==> src/rtl/btn_pkg.sv <==
// btn_pkg: shared types and helpers for the push-button front end.
//   arb_state_e      - event arbiter FSM states
//   DEB_CYCLES_DEF   - default debounce length in clock cycles
//   bits_for()       - register width needed to hold values 0..n-1 (min 1)
package btn_pkg;

  typedef enum logic {
    IDLE  = 1'b0,
    OFFER = 1'b1
  } arb_state_e;

  localparam int DEB_CYCLES_DEF = 16;

  function automatic int bits_for(input int n);
    return (n < 2) ? 1 : $clog2(n);
  endfunction

endpackage

==> src/rtl/btn_debounce.sv <==
// btn_debounce: one button lane.
//   Two-flop synchronizer, debounce counter and a rising-edge detector on
//   the debounced level.
// Ports:
//   clk    - rising-edge clock
//   rst    - asynchronous active-low reset
//   raw    - raw button level, asynchronous to clk
//   stable - debounced level
//   rise   - high in the cycle whose edge moves stable from 0 to 1
module btn_debounce
  import btn_pkg::*;
#(
  parameter int DEB_CYCLES = DEB_CYCLES_DEF
) (
  input  logic clk,
  input  logic rst,
  input  logic raw,
  output logic stable,
  output logic rise
);

  localparam int CW = bits_for(DEB_CYCLES);
  localparam logic [CW-1:0] CNT_LAST = CW'(DEB_CYCLES - 1);

  logic          sync1;
  logic          s;
  logic [CW-1:0] cnt;
  logic          settle;

  // The sample at this edge is the DEB_CYCLES-th consecutive one that
  // disagrees with the accepted level, so the new level is taken now.
  assign settle = (s != stable) && (cnt == CNT_LAST);
  assign rise   = settle & s;

  // NOTE: state registers use non-blocking assignments so every flop samples
  // the pre-edge values; blocking here would collapse the synchronizer chain.
  always_ff @(posedge clk or negedge rst) begin
    if (!rst) begin
      sync1  <= 1'b0;
      s      <= 1'b0;
      stable <= 1'b0;
      cnt    <= '0;
    end else begin
      sync1 <= raw;
      s     <= sync1;
      if (s == stable) begin
        cnt <= '0;
      end else if (settle) begin
        stable <= s;
        cnt    <= '0;
      end else begin
        cnt <= cnt + 1'b1;
      end
    end
  end

endmodule

==> src/rtl/btn_event_arbiter.sv <==
// btn_event_arbiter: push-button front end.
//   Per-button debounce lanes feed a pending-press vector; a round-robin
//   arbiter offers one pending press at a time on a valid/ready channel.
// Ports:
//   clk          - rising-edge clock
//   rst          - asynchronous active-low reset
//   press_i      - raw button levels (N_BTN), asynchronous
//   stable_o     - debounced button levels
//   pending_o    - presses latched but not yet delivered
//   evt_valid_o  - an event is offered
//   evt_id_o     - index of the offered button
//   evt_ready_i  - consumer accepts the offered event
//   overflow_o   - one-cycle pulse when a press is dropped
module btn_event_arbiter
  import btn_pkg::*;
#(
  parameter int N_BTN      = 4,
  parameter int DEB_CYCLES = DEB_CYCLES_DEF
) (
  input  logic                     clk,
  input  logic                     rst,
  input  logic [N_BTN-1:0]         press_i,
  output logic [N_BTN-1:0]         stable_o,
  output logic [N_BTN-1:0]         pending_o,
  output logic                     evt_valid_o,
  output logic [$clog2(N_BTN)-1:0] evt_id_o,
  input  logic                     evt_ready_i,
  output logic                     overflow_o
);

  localparam int IW = bits_for(N_BTN);

  logic [N_BTN-1:0] rise;
  logic [N_BTN-1:0] clear;
  logic [IW-1:0]    last;
  logic [IW-1:0]    pick;
  logic [IW-1:0]    cand;
  logic             found;
  arb_state_e       state;

  for (genvar gi = 0; gi < N_BTN; gi++) begin : g_lane
    btn_debounce #(.DEB_CYCLES(DEB_CYCLES)) u_deb (
      .clk    (clk),
      .rst    (rst),
      .raw    (press_i[gi]),
      .stable (stable_o[gi]),
      .rise   (rise[gi])
    );
  end

  // NOTE: every variable written in an always_comb gets a default first, so
  // no path leaves it unassigned and no latch is inferred.
  always_comb begin
    clear = '0;
    if (evt_valid_o && evt_ready_i) clear[evt_id_o] = 1'b1;
  end

  // Round-robin search starting just after the last granted button. The loop
  // runs from the farthest candidate to the nearest so the nearest hit wins.
  always_comb begin
    found = 1'b0;
    pick  = '0;
    cand  = '0;
    for (int k = N_BTN; k >= 1; k--) begin
      cand = IW'((int'(last) + k) % N_BTN);
      if (pending_o[cand]) begin
        found = 1'b1;
        pick  = cand;
      end
    end
  end

  // A new press always lands in pending (set wins over a same-edge clear);
  // it is only dropped when the slot is still occupied after this edge.
  always_ff @(posedge clk or negedge rst) begin
    if (!rst) begin
      pending_o  <= '0;
      overflow_o <= 1'b0;
    end else begin
      pending_o  <= (pending_o & ~clear) | rise;
      overflow_o <= |(rise & pending_o & ~clear);
    end
  end

  always_ff @(posedge clk or negedge rst) begin
    if (!rst) begin
      state       <= IDLE;
      evt_valid_o <= 1'b0;
      evt_id_o    <= '0;
      last        <= IW'(N_BTN - 1);
    end else begin
      case (state)
        IDLE: begin
          if (found) begin
            evt_id_o    <= pick;
            evt_valid_o <= 1'b1;
            state       <= OFFER;
          end
        end
        OFFER: begin
          if (evt_ready_i) begin
            last        <= evt_id_o;
            evt_valid_o <= 1'b0;
            state       <= IDLE;
          end
        end
        default: begin
          evt_valid_o <= 1'b0;
          state       <= IDLE;
        end
      endcase
    end
  end

endmodule
==> config.mk <==
export PLATFORM = ihp-sg13g2
export DESIGN_NAME = btn_event_arbiter
export DESIGN_NICKNAME = d
export VERILOG_FILES = /design/src/rtl/btn_pkg.sv /design/src/rtl/btn_debounce.sv /design/src/rtl/btn_event_arbiter.sv
export SDC_FILE = /design/constraint.sdc
export NUM_CORES = 1
export LEC_CHECK = 0
export BUFFER_PORTS_ARGS = -buffer_cell sg13g2_buf_4
export CAP_MARGIN = 20
export CORE_ASPECT_RATIO = 0.9
export CORE_MARGIN = 20
export CORE_UTILIZATION = 51
export DETAILED_ROUTE_END_ITERATION = 10
export PLACE_DENSITY = 0.77
export SKIP_LAST_GASP = 1
export SYNTH_ARGS = -nofsm -noshare
export SYNTH_HDL_FRONTEND = slang
export SYNTH_SLANG_ARGS = --single-unit
==> constraint.sdc <==
create_clock -name clk -period 0.81 [get_ports clk]
set_input_delay 0.2025 -clock clk [delete_from_list [all_inputs] [get_ports clk]]
set_output_delay 0.2025 -clock clk [all_outputs]
set_load 0.01 [all_outputs]
==> out/results.ini, run 1 <==
[timing]
post-route-min-period_ns=0.844
worst_pin_slew_ns=0.206
setup_slack_ns=-0.0337
fmax_mhz=1190
max_slew_margin=0.918
finalClockSkew_ns=0.00548
hold_viol=0
slew_violations=0
rsz0062_at_grt=yes
drv_fanout=0
period_share=1.04
finalSetupViolations=1

[status]
violations=setup timing
outcome=finished, violations left

[die]
die_w_um=121
die_h_um=113
die-area_mm2=0.0136
io_pins=19
num_tap_cells=0
core_area_mm2=0.00545
row_count=18
start_util=0.547

[placement]
dp.cells=197
place_area_mm2=0.00349
routabilityCongestion=0.485
portBuffers=18
post-dp-hpwl_mm=3.74
place_ws_ns=-0.0758

[synth]
synthCells=146
synth_fp_nets=153
yosysWarnings=1
yosysSeqAreaShare=0.641
syn_area_mm2=0.00298
yosysTopAreaCell=dfrbpq_1
synth.top_cell.area_share=0.641
ys_types=22
synth.area.top_cells=dfrbpq_1 (64%), nor2_1 (4.6%), xnor2_1 (3.9%), xor2_1 (3.9%), mux2_1 (3.7%)
synth_area_per_cell_um2=20.4
ys_seq_elements=39

[clocking]
cts_hold_buffers=0
clk_pin_slew_worst_paths_ns=0.04
htree_levels=3
clock_path_buffers=2
clk_latency_ns=0.23
clock-sinks=39
cts_tree=done
cts_inserted_buffers=9
root_buffer=buf_4

[pwr]
p_leak_uw=0.127
power_uw=5080
peakVddDrop_mv=12.3
powerDensity_mw_per_mm2=1290

[cells_and_area]
fill_cells=234
instances_no_fill=224
diodes=0
fin_area_mm2=0.00394
drive_above_1_share=0.246
nets=232
syn_to_final_growth_pct=32.1

[critical_path]
crit_path_max_fanout=2
crit_arrival_ns=0.95
worstSetupStartpointType=flop
critPathCaptureType=flop
crit_type=reg2reg
crit_required_ns=0.92
r2r.worst_path.cells=4

[min_path]
min_path_cells=1
hp-class=in2reg

[routing]
wire_per_inst_um=23.0
via_count=1280
dr.first_iter.drc_count=67
route.detailed.drc=0
viasPerCell=5.71
drt-total-wl_mm=5.16
dr.pass1.iters=4
ant_nets=0

[run]
max-cap-violations=0

[grt]
use_metal4=0.000707
grt_busiest_layer=Metal2
grt_overflow_total=0
grtUsagemetal2=0.150
antenna_found_initial=0
grt_pass1_wl_mm=7.86
metal3_usage=0.0767
grt_pass1_vias=1250
grtUsageTotal=0.0545
grt_max_degree=9

layout make-up:
class	count	area, um^2	area share
Clock buffer	9	131	0.0332
Timing Repair Buffer	72	816	0.207
Sequential cell	39	1930	0.490
Multi-Input combinational cell	95	1010	0.257
Clock inverter	1	5.44	0.00138
Inverter	8	45.4	0.0115
sequential cells by signal (all words and copies together), names as in the netlist:
signal / count
g_lane.u_deb.cnt: 16
g_lane.u_deb.s: 4
evt_id_o: 2
overflow_o: 1
g_lane.u_deb.stable: 4
last: 2
state: 1
g_lane.u_deb.sync1: 4
pending_o: 4
evt_valid_o: 1
timing repair:
action | CTS | global route
endpoints found under the hold margin | 0 | 0
pin swaps | 1 | 9
setup buffers | 10 | 7
gates resized for setup | 17 | 19
setup endpoints to repair | 11 | 16
gates cloned | 0 | 0
where the power goes:
group / internal [uW] / total (uW) / switching (uW)
combinational: 669 / 1130 / 462
clock: 410 / 820 / 409
sequential: 2960 / 3130 / 165
total: 4040 / 5080 / 1040
cells in the mapped netlist:
library cell and count:
dfrbpq_1 39, nor2_1 19, nand2_1 12, o21ai_1 9
inv_1 8, xnor2_1 8, xor2_1 8, nand3_1 7
mux2_1 6, a22oi_1 4, buf_1 4, nor2b_1 4
and4_1 3, nand4_1 3, nor3_1 3, a21o_1 2
a21oi_1 2, a221oi_1 1, nand2b_1 1, nand3b_1 1
or2_1 1, or4_1 1
per-stage QoR:
step | utilization | setup TNS, ns | hold WS [ns]
2_1_floorplan | - | -0.0160 | 0.184
3_3_place_gp | 0.639 | 0 | 0.185
3_5_place_dp | 0.639 | -0.125 | 0.184
4_1_cts | 0.692 | -0.102 | 0.0573
5_1_grt | 0.722 | -0.315 | 0.0396
6_report | 0.722 | -0.0337 | 0.0633
cell usage in the layout, fill, tap and decap left out, types with 2 or more instances in the layout:
master	Yosys	final
buf_4	0	20
buf_1	4	39
buf_2	0	10
inv_1	8	8
o21ai_1	9	9
buf_8	0	12
a21oi_1	2	2
nor2b_1	4	4
a22oi_1	4	4
xor2_1	8	8
nand3_1	7	7
xnor2_1	8	8
and4_1	3	3
nand2_1	12	12
nor2_1	19	19
dfrbpq_2	0	10
nand4_1	3	3
nor3_2	0	2
mux2_1	6	6
a21o_1	2	2
dfrbpq_1	39	29
routing by layer:
layer / vias up / routed length (um)
Metal1: 679 / -
Metal3: 32 / 2030
Metal2: 569 / 2960
Metal4: 0 / 167
Metal5: - / 0
kinds of logic after synthesis:
family                    synth area share
xor gates and xnor gates            0.0779
buffers and inverters               0.0243
AOI/OAI and AO/OA                   0.0614
muxes                               0.0365
and+or+nand+nor                      0.159
DFF                                  0.641
final timing paths:
check                                  startpoint  slack, ns                    end
max                        g_lane[1].u_deb.cnt[2]      -0.03             overflow_o
min                                    press_i[3]       0.06  g_lane[3].u_deb.sync1
max reg2reg                g_lane[1].u_deb.cnt[2]      -0.03             overflow_o
min reg2reg                 g_lane[2].u_deb.sync1       0.20      g_lane[2].u_deb.s
max in group asynchronous                     rst       0.35                last[0]
min in group asynchronous                     rst       0.19             overflow_o
critical path, stage by stage (launching register included):
cell and delay [ns]:
dfrbpq_2 0.19, nand4_1 0.15, or4_1 0.21, a22oi_1 0.10, a21o_1 0.09
Note: power is estimated with default switching activity, not from simulation.
==> run 2, diff against run 1 <==
--- a/config.mk
+++ b/config.mk
@@ -9,10 +9,11 @@
 export CAP_MARGIN = 20
 export CORE_ASPECT_RATIO = 0.9
 export CORE_MARGIN = 20
-export CORE_UTILIZATION = 51
+export CORE_UTILIZATION = 56
 export DETAILED_ROUTE_END_ITERATION = 10
-export PLACE_DENSITY = 0.77
+export PLACE_DENSITY = 0.8
 export SKIP_LAST_GASP = 1
+export SLEW_MARGIN = 20
 export SYNTH_ARGS = -nofsm -noshare
 export SYNTH_HDL_FRONTEND = slang
 export SYNTH_SLANG_ARGS = --single-unit
==> constraint.sdc (replaced) <==
create_clock -name clk -period 0.8 [get_ports clk]
set_input_delay 0.2 -clock clk [delete_from_list [all_inputs] [get_ports clk]]
set_output_delay 0.2 -clock clk [all_outputs]
set_load 0.01 [all_outputs]
==> run 2 against run 1 <==
- final cell count is 1.8% higher
- the flow still finishes with violations (setup timing)
- clock-buffer cell count stayed put
- maximum frequency decreased by 5.1%
- combinational power shrank 9.7%
- critical path depth up 1
- via count increased by 4.8%
- die area fell by 5.9%
- first-iteration DRC count increased by 15%
- largest cell class unchanged
- flip-flop and latch count did not move
- cell area increased by 1.4%
==> out/results.ini, run 2 (synthesis gave the netlist of run 1 again) <==
[grt]
grt_pass1_vias=1365  ; was 1250
grt_overflow_total=0  ; unchanged
antenna_found_initial=0  ; unchanged
grtUsageTotal=0.0593  ; was 0.0545
grt_pass1_wl_mm=8.45  ; was 7.86 mm
grt_max_degree=9  ; unchanged

[cells_and_area]
fill_cells=172  ; was 234
syn_to_final_growth_pct=34.0  ; was 32.1%
drive_above_1_share=0.241  ; was 0.246
regMostFlops=g_lane.u_deb.cnt  ; unchanged
largest_reg_flops=16  ; unchanged
multiInputGateArea_mm2=0.00103  ; was 0.00101 mm^2
final_cell_mix=buf_1 (46), dfrbpq_1 (30), buf_4 (21), nor2_1 (17), buf_8 (13)  ; was buf_1 (39), dfrbpq_1 (29), buf_4 (20), nor2_1 (19)
diodes=0  ; unchanged
nets=236  ; was 232
seqCellArea_mm2=0.00193  ; about the same
layout_commonest_cell=buf_1  ; unchanged

[die]
io_pins=19  ; unchanged
start_util=0.608  ; was 0.547
die_w_um=117  ; was 121 um
die_h_um=109  ; was 113 um
die-area_mm2=0.0128  ; was 0.0136 mm^2
num_tap_cells=0  ; unchanged
row_count=17  ; was 18
core_area_mm2=0.00490  ; was 0.00545 mm^2

[pwr]
switchingPower_uw=1030  ; was 1040 uW
comb_power_share=0.204  ; was 0.223
power_uw=5020  ; was 5080 uW
p_int_uw=3990  ; was 4040 uW
clkPwrFrac=0.165  ; was 0.161
powerDensity_mw_per_mm2=1260  ; was 1290 mW/mm^2
seqPwrFrac=0.631  ; was 0.616
p_leak_uw=0.0930  ; was 0.127 uW
swShare=0.206  ; was 0.204
peakVddDrop_mv=9.82  ; was 12.3 mV

[timing]
fmax_mhz=1120  ; was 1190 MHz
slew_violations=0  ; unchanged
drv_fanout=0  ; unchanged
setup_slack_ns=-0.0891  ; was -0.0337 ns
finalSetupViolations=4  ; was 1
period_share=1.11  ; was 1.04
setup_tns_ns=-0.215  ; was -0.0337 ns
worst_pin_slew_ns=0.213  ; was 0.206 ns
post-route-min-period_ns=0.889  ; was 0.844 ns
rsz0062_at_grt=yes  ; unchanged
whs_ns=0.0669  ; was 0.0633 ns
max_slew_margin=0.915  ; was 0.918
finalClockSkew_ns=0.00420  ; was 0.00548 ns
hold_viol=0  ; unchanged

[routing]
route.detailed.drc=0  ; unchanged
dr.pass1.iters=4  ; unchanged
viasPerCell=5.89  ; was 5.71
wire_per_inst_um=23.7  ; was 23.0 um
dr.first_iter.drc_count=77  ; was 67
via_count=1342  ; was 1280
ant_nets=0  ; unchanged
drt-total-wl_mm=5.40  ; was 5.16 mm

[clocking]
cts_inserted_buffers=9  ; unchanged
clk_latency_ns=0.22  ; was 0.23 ns
clock-sinks=39  ; unchanged
htree_levels=3  ; unchanged
cts_hold_buffers=0  ; unchanged
clk_pin_slew_worst_paths_ns=0.04  ; about the same
root_buffer=buf_4  ; unchanged
clock_path_buffers=2  ; unchanged
cts_tree=done  ; unchanged

[critical_path]
crit_arrival_ns=1.00  ; was 0.95 ns
crit_path_max_fanout=4  ; was 2
crit_type=reg2reg  ; unchanged
critPathCaptureType=flop  ; unchanged
worstSetupStartpointType=flop  ; unchanged
r2r.worst_path.cells=5  ; was 4
crit_required_ns=0.91  ; was 0.92 ns

[placement]
routabilityCongestion=0.490  ; was 0.485
place_ws_ns=-0.124  ; was -0.0758 ns
post-dp-hpwl_mm=3.86  ; was 3.74 mm
portBuffers=18  ; unchanged

[min_path]
min_path_cells=1  ; unchanged
hp-class=in2reg  ; unchanged

[status]
outcome=finished, violations left  ; unchanged
violations=setup timing  ; unchanged

[run]
max-cap-violations=0  ; unchanged

run 2: cell types whose count changed in the layout (fill, tap and decap cells not counted), sizes merged:
| cell | delta |
|---|---|
| buf | +4 |
run 2: per-stage QoR:
stage	instances	utilization	area [um^2]
detailed placement	202	0.727	3570
finish	228	0.814	3990
CTS	224	0.793	3890
floorplan	146	-	2980
global placement	202	0.727	3570
global route	228	0.814	3990
run 2: routing by layer:
metal / global-route usage / vias up / routed length [um]
Metal4: 0.00403 / 0 / 194
Metal1: - / 694 / -
Metal2: 0.157 / 614 / 3180
Metal5: 0 / - / 0
Metal3: 0.0855 / 34 / 2030
run 2: power groups by stage:
| stage | sequential, uW | clock, uW | combinational (uW) |
|---|---|---|---|
| after floorplan | 3180 | 0 | 344 |
| after global placement | 3140 | 0 | 777 |
| after detailed placement | 3150 | 0 | 816 |
| after CTS | 3140 | 849 | 935 |
| after global routing | 3190 | 908 | 1120 |
| final | 3170 | 830 | 1020 |
run 2: layout make-up:
class | instances | area share
inverter | 8 | 0.0114
clock buffer | 9 | 0.0327
timing repair buffer | 76 | 0.215
clock inverter | 1 | 0.00136
multi-input combinational | 95 | 0.257
sequential | 39 | 0.483
run 2: critical path, stage by stage (launching register included):
cell and delay [ns]:
dfrbpq_2 0.21, buf_1 0.08, mux2_1 0.12, a22oi_1 0.11, o21ai_1 0.12, mux2_1 0.13
run 2: final timing paths:
path	from	to	slack, ns
max	pending_o[1]	evt_id_o[0]	-0.09
min	press_i[1]	g_lane[1].u_deb.sync1	0.07
min reg2reg	g_lane[0].u_deb.sync1	g_lane[0].u_deb.s	0.20
max in group asynchronous	rst	g_lane[0].u_deb.cnt[0]	0.34
max reg2reg	pending_o[1]	evt_id_o[0]	-0.09
min in group asynchronous	rst	g_lane[3].u_deb.cnt[1]	0.19
run 2: what timing repair did:
action                     in CTS  in global routing
setup endpoints to repair       8                 24
pin swaps                       3                  9
resized for setup              18                 19
setup buffers                  12                  7
